## config.mk

```make
export PLATFORM = asap7
export DESIGN_NAME = hpdcache_cmo_range_seq_flat
export DESIGN_NICKNAME = d
export VERILOG_FILES = /design/src/rtl/hpdcache_cmo_range_seq_if.sv /design/src/rtl/hpdcache_cmo_range_seq.sv /design/src/flat_wrapper.sv
export SDC_FILE = /design/constraint.sdc
export NUM_CORES = 1
export LEC_CHECK = 0
export BUFFER_PORTS_ARGS = -buffer_cell BUFx2_ASAP7_75t_R
export CAP_MARGIN = 25
export CORE_ASPECT_RATIO = 0.6
export CORE_MARGIN = 0.5
export CORE_UTILIZATION = 35
export CORNER = TC
export DETAILED_ROUTE_END_ITERATION = 16
export HOLD_SLACK_MARGIN = 3.0
export PLACE_DENSITY = 0.69
export SYNTH_ARGS = -nofsm -noshare
export SYNTH_HDL_FRONTEND = slang
export SYNTH_SLANG_ARGS = --single-unit
```

## constraint.sdc

```tcl
# times in ps, capacitances in fF
create_clock -name clk_i -period 740 [get_ports clk_i]
set_clock_uncertainty 5 [all_clocks]
set_input_delay 111 -clock clk_i [delete_from_list [all_inputs] [get_ports clk_i]]
set_output_delay 111 -clock clk_i [all_outputs]
set_load 1 [all_outputs]
```

## src/rtl/hpdcache_cmo_range_seq_if.sv

```systemverilog
// Bundle of the range-CMO request/response, source ID and dcache request signals.
// slave = the sequencer side, master = the core adapter / dcache environment side.
interface hpdcache_cmo_range_seq_if #(
  parameter int ADDR_W = 56,
  parameter int CNT_W  = 16,
  parameter int TID_W  = 6,
  parameter int SID_W  = 3
);
  logic [SID_W-1:0]  sid_i;

  logic              req_valid_i;
  logic              req_ready_o;
  logic [ADDR_W-1:0] req_addr_i;
  logic [CNT_W-1:0]  req_nlines_i;
  logic [1:0]        req_op_i;
  logic [TID_W-1:0]  req_tid_i;

  logic              resp_valid_o;
  logic [TID_W-1:0]  resp_tid_o;
  logic [CNT_W-1:0]  resp_issued_o;
  logic              resp_err_o;

  logic              dcache_req_valid_o;
  logic              dcache_req_ready_i;
  logic [ADDR_W-1:0] dcache_req_addr_o;
  logic [2:0]        dcache_req_size_o;
  logic [TID_W-1:0]  dcache_req_tid_o;
  logic [SID_W-1:0]  dcache_req_sid_o;

  modport slave (
    input  sid_i,
    input  req_valid_i, req_addr_i, req_nlines_i, req_op_i, req_tid_i,
    output req_ready_o,
    output resp_valid_o, resp_tid_o, resp_issued_o, resp_err_o,
    output dcache_req_valid_o, dcache_req_addr_o, dcache_req_size_o,
    output dcache_req_tid_o, dcache_req_sid_o,
    input  dcache_req_ready_i
  );

  modport master (
    output sid_i,
    output req_valid_i, req_addr_i, req_nlines_i, req_op_i, req_tid_i,
    input  req_ready_o,
    input  resp_valid_o, resp_tid_o, resp_issued_o, resp_err_o,
    input  dcache_req_valid_o, dcache_req_addr_o, dcache_req_size_o,
    input  dcache_req_tid_o, dcache_req_sid_o,
    output dcache_req_ready_i
  );
endinterface

```

## src/rtl/hpdcache_cmo_range_seq.sv

```systemverilog
// Expands one range CMO into per-line dcache CMO requests; first request 1 cycle after accept, completion N+1 cycles after accept.
// Stalls on dcache_req_ready_i, completion pulse has no backpressure. Option: HPDCACHE_CMO_SEQ_INVAL_ALL_SHORTCUT_EN.
module hpdcache_cmo_range_seq #(
  parameter int ADDR_W       = 56,
  parameter int LINE_W       = 6,
  parameter int CNT_W        = 16,
  parameter int TID_W        = 6,
  parameter int SID_W        = 3,
  parameter int SHORTCUT_THR = 64
) (
  input  logic                      clk_i,
  input  logic                      rst_ni,
  hpdcache_cmo_range_seq_if.slave   io
);

  localparam logic [1:0] ST_IDLE  = 2'd0;
  localparam logic [1:0] ST_ISSUE = 2'd1;
  localparam logic [1:0] ST_ACK   = 2'd2;

  localparam logic [2:0] HPDCACHE_REQ_CMO_PREFETCH    = 3'h1;
  localparam logic [2:0] HPDCACHE_REQ_CMO_INVAL_NLINE = 3'h2;
  localparam logic [2:0] HPDCACHE_REQ_CMO_INVAL_ALL   = 3'h4;

  localparam logic [1:0] OP_INVAL    = 2'b00;
  localparam logic [1:0] OP_PREFETCH = 2'b01;

`ifdef HPDCACHE_CMO_SEQ_INVAL_ALL_SHORTCUT_EN
  localparam bit SHORTCUT_EN = 1'b1;
`else
  localparam bit SHORTCUT_EN = 1'b0;
`endif

  localparam logic [ADDR_W-1:0] LINE_INC = ADDR_W'(1) << LINE_W;

  logic [1:0]        state_q, state_d;
  logic [ADDR_W-1:0] cur_addr_q, cur_addr_d;
  logic [CNT_W-1:0]  remaining_q, remaining_d;
  logic [CNT_W-1:0]  issued_q, issued_d;
  logic [TID_W-1:0]  tid_q, tid_d;
  logic [2:0]        size_q, size_d;
  logic              err_q, err_d;

  logic accept;
  logic op_reserved;
  logic above_thr;
  logic shortcut;
  logic line_hs;

  assign accept      = io.req_valid_i && (state_q == ST_IDLE);
  assign op_reserved = io.req_op_i[1];
  assign above_thr   = io.req_nlines_i > CNT_W'(SHORTCUT_THR);
  // A large invalidate collapses into a single whole-cache invalidate.
  assign shortcut    = SHORTCUT_EN && (io.req_op_i == OP_INVAL) && above_thr;
  assign line_hs     = (state_q == ST_ISSUE) && io.dcache_req_ready_i;

  always_comb begin
    state_d     = state_q;
    cur_addr_d  = cur_addr_q;
    remaining_d = remaining_q;
    issued_d    = issued_q;
    tid_d       = tid_q;
    size_d      = size_q;
    err_d       = err_q;

    case (state_q)
      ST_IDLE: begin
        if (accept) begin
          tid_d    = io.req_tid_i;
          issued_d = '0;
          err_d    = op_reserved;
          if (shortcut) begin
            cur_addr_d  = '0;
            remaining_d = CNT_W'(1);
            size_d      = HPDCACHE_REQ_CMO_INVAL_ALL;
          end else begin
            cur_addr_d  = {io.req_addr_i[ADDR_W-1:LINE_W], {LINE_W{1'b0}}};
            remaining_d = io.req_nlines_i;
            size_d      = (io.req_op_i == OP_PREFETCH) ? HPDCACHE_REQ_CMO_PREFETCH
                                                       : HPDCACHE_REQ_CMO_INVAL_NLINE;
          end
          if (op_reserved || (io.req_nlines_i == '0)) begin
            state_d = ST_ACK;
          end else begin
            state_d = ST_ISSUE;
          end
        end
      end

      ST_ISSUE: begin
        if (line_hs) begin
          // Address wraps silently at the top of the physical space.
          cur_addr_d  = cur_addr_q + LINE_INC;
          remaining_d = remaining_q - CNT_W'(1);
          issued_d    = issued_q + CNT_W'(1);
          if (remaining_q == CNT_W'(1)) begin
            state_d = ST_ACK;
          end
        end
      end

      ST_ACK: begin
        state_d = ST_IDLE;
      end

      default: begin
        state_d = ST_IDLE;
      end
    endcase
  end

  always_ff @(posedge clk_i or negedge rst_ni) begin
    if (!rst_ni) begin
      state_q     <= ST_IDLE;
      cur_addr_q  <= '0;
      remaining_q <= '0;
      issued_q    <= '0;
      tid_q       <= '0;
      size_q      <= '0;
      err_q       <= 1'b0;
    end else begin
      state_q     <= state_d;
      cur_addr_q  <= cur_addr_d;
      remaining_q <= remaining_d;
      issued_q    <= issued_d;
      tid_q       <= tid_d;
      size_q      <= size_d;
      err_q       <= err_d;
    end
  end

  assign io.req_ready_o = (state_q == ST_IDLE);

  assign io.resp_valid_o  = (state_q == ST_ACK);
  assign io.resp_tid_o    = tid_q;
  assign io.resp_issued_o = issued_q;
  assign io.resp_err_o    = (state_q == ST_ACK) && err_q;

  assign io.dcache_req_valid_o = (state_q == ST_ISSUE);
  assign io.dcache_req_addr_o  = cur_addr_q;
  assign io.dcache_req_size_o  = size_q;
  assign io.dcache_req_tid_o   = tid_q;
  assign io.dcache_req_sid_o   = io.sid_i;

endmodule

```

## src/flat_wrapper.sv

```systemverilog
// flat-port wrapper written by rule: the top's interface ports become plain ports
module hpdcache_cmo_range_seq_flat 
#(
  parameter int ADDR_W       = 56,
  parameter int LINE_W       = 6,
  parameter int CNT_W        = 16,
  parameter int TID_W        = 6,
  parameter int SID_W        = 3,
  parameter int SHORTCUT_THR = 64
)
  (clk_i, rst_ni, io_sid_i, io_req_valid_i, io_req_addr_i, io_req_nlines_i, io_req_op_i, io_req_tid_i, io_req_ready_o, io_resp_valid_o, io_resp_tid_o, io_resp_issued_o, io_resp_err_o, io_dcache_req_valid_o, io_dcache_req_addr_o, io_dcache_req_size_o, io_dcache_req_tid_o, io_dcache_req_sid_o, io_dcache_req_ready_i);
  hpdcache_cmo_range_seq_if #(.ADDR_W(ADDR_W), .CNT_W(CNT_W), .TID_W(TID_W), .SID_W(SID_W)) io_i ();
  input  logic clk_i;
  input  logic rst_ni;
  input wire logic [$bits(io_i.sid_i)-1:0] io_sid_i;
  input wire logic [$bits(io_i.req_valid_i)-1:0] io_req_valid_i;
  input wire logic [$bits(io_i.req_addr_i)-1:0] io_req_addr_i;
  input wire logic [$bits(io_i.req_nlines_i)-1:0] io_req_nlines_i;
  input wire logic [$bits(io_i.req_op_i)-1:0] io_req_op_i;
  input wire logic [$bits(io_i.req_tid_i)-1:0] io_req_tid_i;
  output wire logic [$bits(io_i.req_ready_o)-1:0] io_req_ready_o;
  output wire logic [$bits(io_i.resp_valid_o)-1:0] io_resp_valid_o;
  output wire logic [$bits(io_i.resp_tid_o)-1:0] io_resp_tid_o;
  output wire logic [$bits(io_i.resp_issued_o)-1:0] io_resp_issued_o;
  output wire logic [$bits(io_i.resp_err_o)-1:0] io_resp_err_o;
  output wire logic [$bits(io_i.dcache_req_valid_o)-1:0] io_dcache_req_valid_o;
  output wire logic [$bits(io_i.dcache_req_addr_o)-1:0] io_dcache_req_addr_o;
  output wire logic [$bits(io_i.dcache_req_size_o)-1:0] io_dcache_req_size_o;
  output wire logic [$bits(io_i.dcache_req_tid_o)-1:0] io_dcache_req_tid_o;
  output wire logic [$bits(io_i.dcache_req_sid_o)-1:0] io_dcache_req_sid_o;
  input wire logic [$bits(io_i.dcache_req_ready_i)-1:0] io_dcache_req_ready_i;
  assign io_i.sid_i = io_sid_i;
  assign io_i.req_valid_i = io_req_valid_i;
  assign io_i.req_addr_i = io_req_addr_i;
  assign io_i.req_nlines_i = io_req_nlines_i;
  assign io_i.req_op_i = io_req_op_i;
  assign io_i.req_tid_i = io_req_tid_i;
  assign io_req_ready_o = io_i.req_ready_o;
  assign io_resp_valid_o = io_i.resp_valid_o;
  assign io_resp_tid_o = io_i.resp_tid_o;
  assign io_resp_issued_o = io_i.resp_issued_o;
  assign io_resp_err_o = io_i.resp_err_o;
  assign io_dcache_req_valid_o = io_i.dcache_req_valid_o;
  assign io_dcache_req_addr_o = io_i.dcache_req_addr_o;
  assign io_dcache_req_size_o = io_i.dcache_req_size_o;
  assign io_dcache_req_tid_o = io_i.dcache_req_tid_o;
  assign io_dcache_req_sid_o = io_i.dcache_req_sid_o;
  assign io_i.dcache_req_ready_i = io_dcache_req_ready_i;
  hpdcache_cmo_range_seq #(.ADDR_W(ADDR_W), .LINE_W(LINE_W), .CNT_W(CNT_W), .TID_W(TID_W), .SID_W(SID_W), .SHORTCUT_THR(SHORTCUT_THR)) u_core (.clk_i(clk_i), .rst_ni(rst_ni), .io(io_i));
endmodule
```

==> flow_summary.json, run 1 <==
{
  "power.density_mw_per_mm2": 8780,
  "timing.setup.tns_ps": 0,
  "yosysSeqAreaShare": 0.386,
  "detail_route.wl_per_cell_microns": 2.44,
  "post-synth-top-area-cell": "DFFASRHQNx1",
  "vias_in_the_first_global_route": 6864,
  "grt_first_pass_wirelength_mm": 3.71,
  "synth_top_flop_cell": "DFFASRHQNx1",
  "htree_levels": 3,
  "maximum_number_of_pins_on_one_net_before_global_route_repair": 55,
  "rsz0062_at_grt": "no",
  "hold_violations": 0,
  "synth_top_cell_area_share": 0.386,
  "core_area_sq_um": 258,
  "mapped_cell_area_sq_um": 91.3,
  "finalCriticalPeriod_ps": 512,
  "cell_with_the_most_instances_after_synthesis": "DFFASRHQNx1",
  "path_max_fanout": 34,
  "dieArea_sq_um": 295,
  "asyncSetResetFlopFracSynth": 1.00,
  "dp.final_hpwl_mm": 1.74,
  "tritoncts_clock_tree": "built",
  "average_cell_area_after_synthesis_sq_um": 0.131,
  "initial_utilization": 0.354,
  "postCtsSetupRepairBufs": 0,
  "cpMostUsedCell": "INVx2",
  "detail_route.first_pass.iterations": 4,
  "placement.io_buffers": 161,
  "drtIter0Drc": 235,
  "final_antenna_net_count": 0,
  "synth_commonest_cells": "DFFASRHQNx1 (93), INVx1 (91), OR3x1 (64), AO21x1 (56), BUFx2 (55)",
  "ioPinCount": 181,
  "antenna_cells": 0,
  "drv_cap": 0,
  "cpMaxStageDelayCell": "DFFASRHQNx1",
  "max_slew.worst_pin.slew_ps": 251,
  "cts_hold_buf": 0,
  "clock.fmax_mhz": 1950,
  "setup_violations": 0,
  "route.vias.total": 8020,
  "netlist_instances": 695,
  "drcViolationCount": 0,
  "instances_no_fill": 1009,
  "overflow": 0,
  "critPathArrivalTime_ps": 396,
  "root_buffer": "BUFx4",
  "path_cells": "INVx2, NAND2x1, INVx2, BUFx2",
  "worst_path_dominant_cell_family": "buffers and inverters",
  "routabilityCongestion": 0.574,
  "synthDistinctLibCells": 38,
  "cts.reportedPaths.clkPinSlew_ps": 29,
  "critical_path.max_stage_delay_ps": 109,
  "report.final.slew_viol_count": 0,
  "cts_sinks": 93,
  "post-route-period-util": 0.691,
  "final_layout_size_suffix_gt1_frac": 0.317,
  "clkLatencyLatePin_ps": 68,
  "dp_cells": 994,
  "die_y_microns": 13.5,
  "p_leak_nw": 70.8,
  "final.fill_count": 1452,
  "synthesis.yosys.warnings": 1,
  "startpoint_type": "flop",
  "num-nets-final": 1000,
  "floorplan.rows": 46,
  "cts-buffers-inserted": 9,
  "cts_buffer_depth": 2,
  "viasPerCell": 7.95,
  "vdd.ir_drop.worst_uv": 2640,
  "required_ps": 624,
  "run_status": "complete, no violations",
  "postSynthRegisterBits": 93,
  "maxSlewHeadroom": 0.216,
  "setup.worst_path.end_class": "primary output",
  "route.final.wire_length_mm": 2.47,
  "hp-class": "primary input to async pin",
  "cts_repair_resize_count": 0,
  "critical_path_buf_inv_count": 3,
  "fp.dieW_microns": 21.9,
  "synth.area.top_cells": "DFFASRHQNx1 (39%), OR3x1 (6.1%), AO21x1 (5.4%)",
  "area.growth.synth_to_final_pct": 18.2,
  "path_class": "flop to primary output",
  "grt_usage": 0.101
}
[cells in the final DEF, fill, tap and decap left out, types with 6 or more instances in the layout]
cell type	netlist	routed
AND2x2	28	28
AND3x1	34	34
AND4x1	6	6
AO21x1	56	56
AO221x1	14	14
AO22x1	16	16
AOI21x1	17	17
AOI22x1	6	6
BUFx2	55	161
BUFx3	3	7
BUFx4	0	9
DFFASRHQNx1	93	93
INVx1	91	90
NOR2x1	14	14
NOR3x1	7	7
OA211x2	13	13
OA21x2	29	29
OAI21x1	26	26
OR2x2	16	16
OR3x1	64	64
OR4x1	47	47
OR5x1	14	14
TIEHIx1	1	93
TIELOx1	1	7
XNOR2x2	8	8
[per-stage QoR]
stage | hold slack, ps | total power [mW] | util | worst slack [ps] | area [sq um]
after floorplan | 49.9 | 0.741 | - | 363 | 95.6
after detailed placement | 52.1 | 0.862 | 0.412 | 281 | 106
after global routing | 52.2 | 0.987 | 0.418 | 208 | 108
after global placement | 52.0 | 0.856 | 0.412 | 285 | 106
after CTS | 51.0 | 0.948 | 0.418 | 225 | 108
final | 40.0 | 0.948 | 0.418 | 228 | 108
[worst reg2reg max path, stage by stage (launching register included)]
cell and delay, ps:
DFFASRHQNx1 109, INVx2 74, NAND2x1 28, INVx2 73
BUFx3 74, OR3x1 42, OA21x2 21, OA211x2 27
[path summary, 6_finish.rpt]
path	depth (start not counted)	slack, ps	startpoint	endpoint
min in group clk_i	1	51	u_core.io.dcache_req_size_o[0]	u_core.io.dcache_req_size_o[0]
setup / recovery	4	228	u_core.state_q[0]	io_dcache_req_valid_o
hold / removal	1	40	rst_ni	u_core.io.resp_issued_o[14]
hold reg to reg	1	51	u_core.io.dcache_req_size_o[0]	u_core.io.dcache_req_size_o[0]
setup reg to reg	7	269	u_core.state_q[0]	u_core.io.dcache_req_addr_o[36]
max in group asynchronous	2	529	rst_ni	u_core.io.dcache_req_addr_o[27]
[state kept, by name (all words and copies together) (netlist names)]
register / count
u_core.err_q: 1
u_core.io.dcache_req_addr_o: 50
u_core.io.dcache_req_size_o: 2
u_core.io.dcache_req_tid_o: 6
u_core.io.resp_issued_o: 16
u_core.remaining_q: 16
u_core.state_q: 2
[where the power goes]
group / internal, mW / total (mW) / switching (mW)
clock network: 0.0363 / 0.0881 / 0.0518
logic: 0.254 / 0.537 / 0.283
registers: 0.236 / 0.323 / 0.0867
[cell families after synthesis]
group | after synthesis | synth area share
AO/OA/AOI/OAI | 201 | 0.255
XOR/XNOR | 8 | 0.0140
buffers and inverters | 151 | 0.0926
flip-flops | 93 | 0.386
other | 2 | 0.000958
AND/OR/NAND/NOR | 240 | 0.251
[cell type report]
class / instances / area (sq um) / area share
Clock buffer: 12 / 1.40 / 0.0130
Clock inverter: 3 / 0.219 / 0.00203
Inverter: 92 / 4.05 / 0.0376
Multi-Input combinational cell: 449 / 47.5 / 0.440
Sequential cell: 93 / 35.3 / 0.327
Tap cell: 92 / 2.68 / 0.0249
Tie cell: 100 / 4.37 / 0.0405
Timing Repair Buffer: 168 / 12.4 / 0.115
[layer usage]
metal  vias to the layer above  wire (microns)  track usage  part of all wire
M1                        2829               -            -                 -
M3                         658            1060        0.173              0.43
M6                           0               0     0.000439                 0
M2                        4396            1030        0.264              0.42
M4                         133             292       0.0347              0.12
M5                           4              83       0.0231             0.034
M7                           -               0            0                 0
Power figures use the tool's default switching activity.
==> inputs of run 2 (changes only) <==
==> constraint.sdc (replaced) <==
# times in ps, capacitances in fF
create_clock -name clk_i -period 530 [get_ports clk_i]
set_clock_uncertainty 5 [all_clocks]
set_input_delay 79.5 -clock clk_i [delete_from_list [all_inputs] [get_ports clk_i]]
set_output_delay 79.5 -clock clk_i [all_outputs]
set_load 1 [all_outputs]
==> run 2 against run 1 <==
Compared with the run above: count of clock-buffer cells in the layout is 1 higher; non-clock buffer count increased by 9; first-iteration DRC count increased by 1.7%; cell count rose by 0.89%; critical endpoint is now u_core.io.dcache_req_addr_o[50]; sequential power rose by 39%; via count shrank 1.1%; worst hold slack got worse by 30 ps; total power grew 42%; sequential share of layout area decreased by 0.50 points; largest cell class unchanged.
==> flow_summary.json, run 2 (synthesis results as in run 1) <==
{
  "cts_sinks": 93,
  "overflow": 0,
  "drt-m2-wl_microns": 991,
  "dp_cells": 1002,
  "detail_route.wl_per_cell_microns": 2.40,
  "hp-class": "primary input to async pin",
  "critical_path_buf_inv_count": 0,
  "hold_slack_ps": 9.81,
  "path_max_fanout": 15,
  "setup_violations": 0,
  "final_antenna_net_count": 0,
  "route.final.wire_length_mm": 2.45,
  "maxSlewHeadroom": 0.549,
  "power.density_mw_per_mm2": 12200,
  "finalCriticalPeriod_ps": 407,
  "root_buffer": "BUFx4",
  "post-route-period-util": 0.767,
  "cts.reportedPaths.clkPinSlew_ps": 26,
  "worst_path_dominant_cell_family": "simple AND/OR/NAND/NOR gates",
  "rsz0062_at_grt": "no",
  "timing.setup.tns_ps": 0,
  "cts_repair_resize_count": 0,
  "final_util": 0.425,
  "routabilityCongestion": 0.575,
  "fp.dieW_microns": 21.9,
  "core_area_sq_um": 258,
  "final_layout_size_suffix_gt1_frac": 0.324,
  "clkLatencyLatePin_ps": 69,
  "drcViolationCount": 0,
  "max_slew.worst_pin.slew_ps": 144,
  "route.vias.total": 7934,
  "layout.cells.most_common": "BUFx2",
  "path_depth": 5,
  "grt_usage": 0.0993,
  "detail_route.first_pass.iterations": 6,
  "multi_input_logic_area_sq_um": 47.5,
  "antenna_cells": 0,
  "grt_first_pass_wirelength_mm": 3.66,
  "detailed_place.area_sq_um": 108,
  "critPathArrivalTime_ps": 450,
  "report.final.slew_viol_count": 0,
  "path_class": "flop to flop",
  "die_y_microns": 13.5,
  "floorplan.rows": 46,
  "maximum_number_of_pins_on_one_net_before_global_route_repair": 46,
  "required_ps": 573,
  "initial_utilization": 0.354,
  "drtIter0Drc": 239,
  "viasPerCell": 7.79,
  "placement.io_buffers": 161,
  "finish.instance_area_sq_um": 110,
  "htree_levels": 3,
  "run_status": "complete, no violations",
  "area.growth.synth_to_final_pct": 20.0,
  "num-nets-final": 1009,
  "ioPinCount": 181,
  "wl_m4_microns": 322,
  "clock.fmax_mhz": 2460,
  "cts-buffers-inserted": 9,
  "dieArea_sq_um": 295,
  "route.m3.wl_mm": 1.03,
  "cts_buffer_depth": 2,
  "startpoint_type": "flop",
  "tritoncts_clock_tree": "built",
  "setup.worst_path.end_class": "flop",
  "layout.cells.most_common_list": "BUFx2 (161), DFFASRHQNx1 (93), TIEHIx1 (93), INVx1 (90), OR3x1 (64)",
  "critical_path.max_stage_delay_ps": 91,
  "path_cells": "OR5x1, OR4x1, OR3x1, OA211x2, AOI211x1",
  "dp.final_hpwl_mm": 1.78,
  "drv_cap": 0,
  "final.fill_count": 1377,
  "hold_violations": 0,
  "vias_in_the_first_global_route": 6951,
  "cpMaxStageDelayCell": "OR4x1",
  "layout.area.seq_sq_um": 35.3,
  "worst-r2r-cell-count": 5,
  "p_leak_nw": 73.4,
  "vdd.ir_drop.worst_uv": 4230,
  "flip_flop_count_of_the_largest_register_after_layout": 50,
  "instances_no_fill": 1018,
  "worst-r2r-setup-slack_ps": 123
}
## run 2: cell types whose count changed in the layout (fill, tap and decap cells not counted), sizes merged
cell	change
BUF	+10
INV	-1
## run 2: layout make-up
class / count / share of cell area
multi-input combinational: 449 / 0.434
sequential: 93 / 0.322
timing repair buffer: 177 / 0.127
tie: 100 / 0.0399
inverter: 92 / 0.0370
tap: 92 / 0.0245
clock buffer: 13 / 0.0153
clock inverter: 2 / 0.00146
## run 2: metrics by stage
| stage | setup WS, ps | total power [mW] |
|---|---|---|
| finish | 123 | 1.34 |
| global route | 114 | 1.40 |
| CTS | 126 | 1.34 |
| detailed placement | 126 | 1.21 |
| global placement | 131 | 1.21 |
| floorplan | 185 | 1.03 |
## run 2: power breakdown
part / switching (mW) / leakage, nW / internal, mW / total [mW]
clock network: 0.0714 / 2.34 / 0.0607 / 0.132
logic: 0.398 / 55.1 / 0.362 / 0.761
registers: 0.120 / 15.9 / 0.329 / 0.449
## run 2: repair_timing
item                                   CTS  global route
setup buffers                            0             0
endpoints found under the hold margin    3             0
hold buffers                             1             0
## run 2: per-layer routing
| metal | part of all wire | global-route usage |
|---|---|---|
| M7 | 0 | 0 |
| M6 | 0 | 0.000439 |
| M5 | 0.040 | 0.0272 |
| M4 | 0.13 | 0.0402 |
| M3 | 0.42 | 0.168 |
| M2 | 0.41 | 0.254 |
## run 2: path summary, 6_finish.rpt
check | startpoint | endpoint
worst max-delay path | u_core.io.dcache_req_addr_o[6] | u_core.io.dcache_req_addr_o[50]
worst min-delay path | rst_ni | u_core.io.resp_issued_o[15]
worst max register to register | u_core.io.dcache_req_addr_o[6] | u_core.io.dcache_req_addr_o[50]
worst min register to register | u_core.io.dcache_req_size_o[0] | u_core.io.dcache_req_size_o[0]
max in group asynchronous | rst_ni | u_core.io.dcache_req_addr_o[6]
min in group clk_i | io_req_nlines_i[8] | u_core.remaining_q[8]
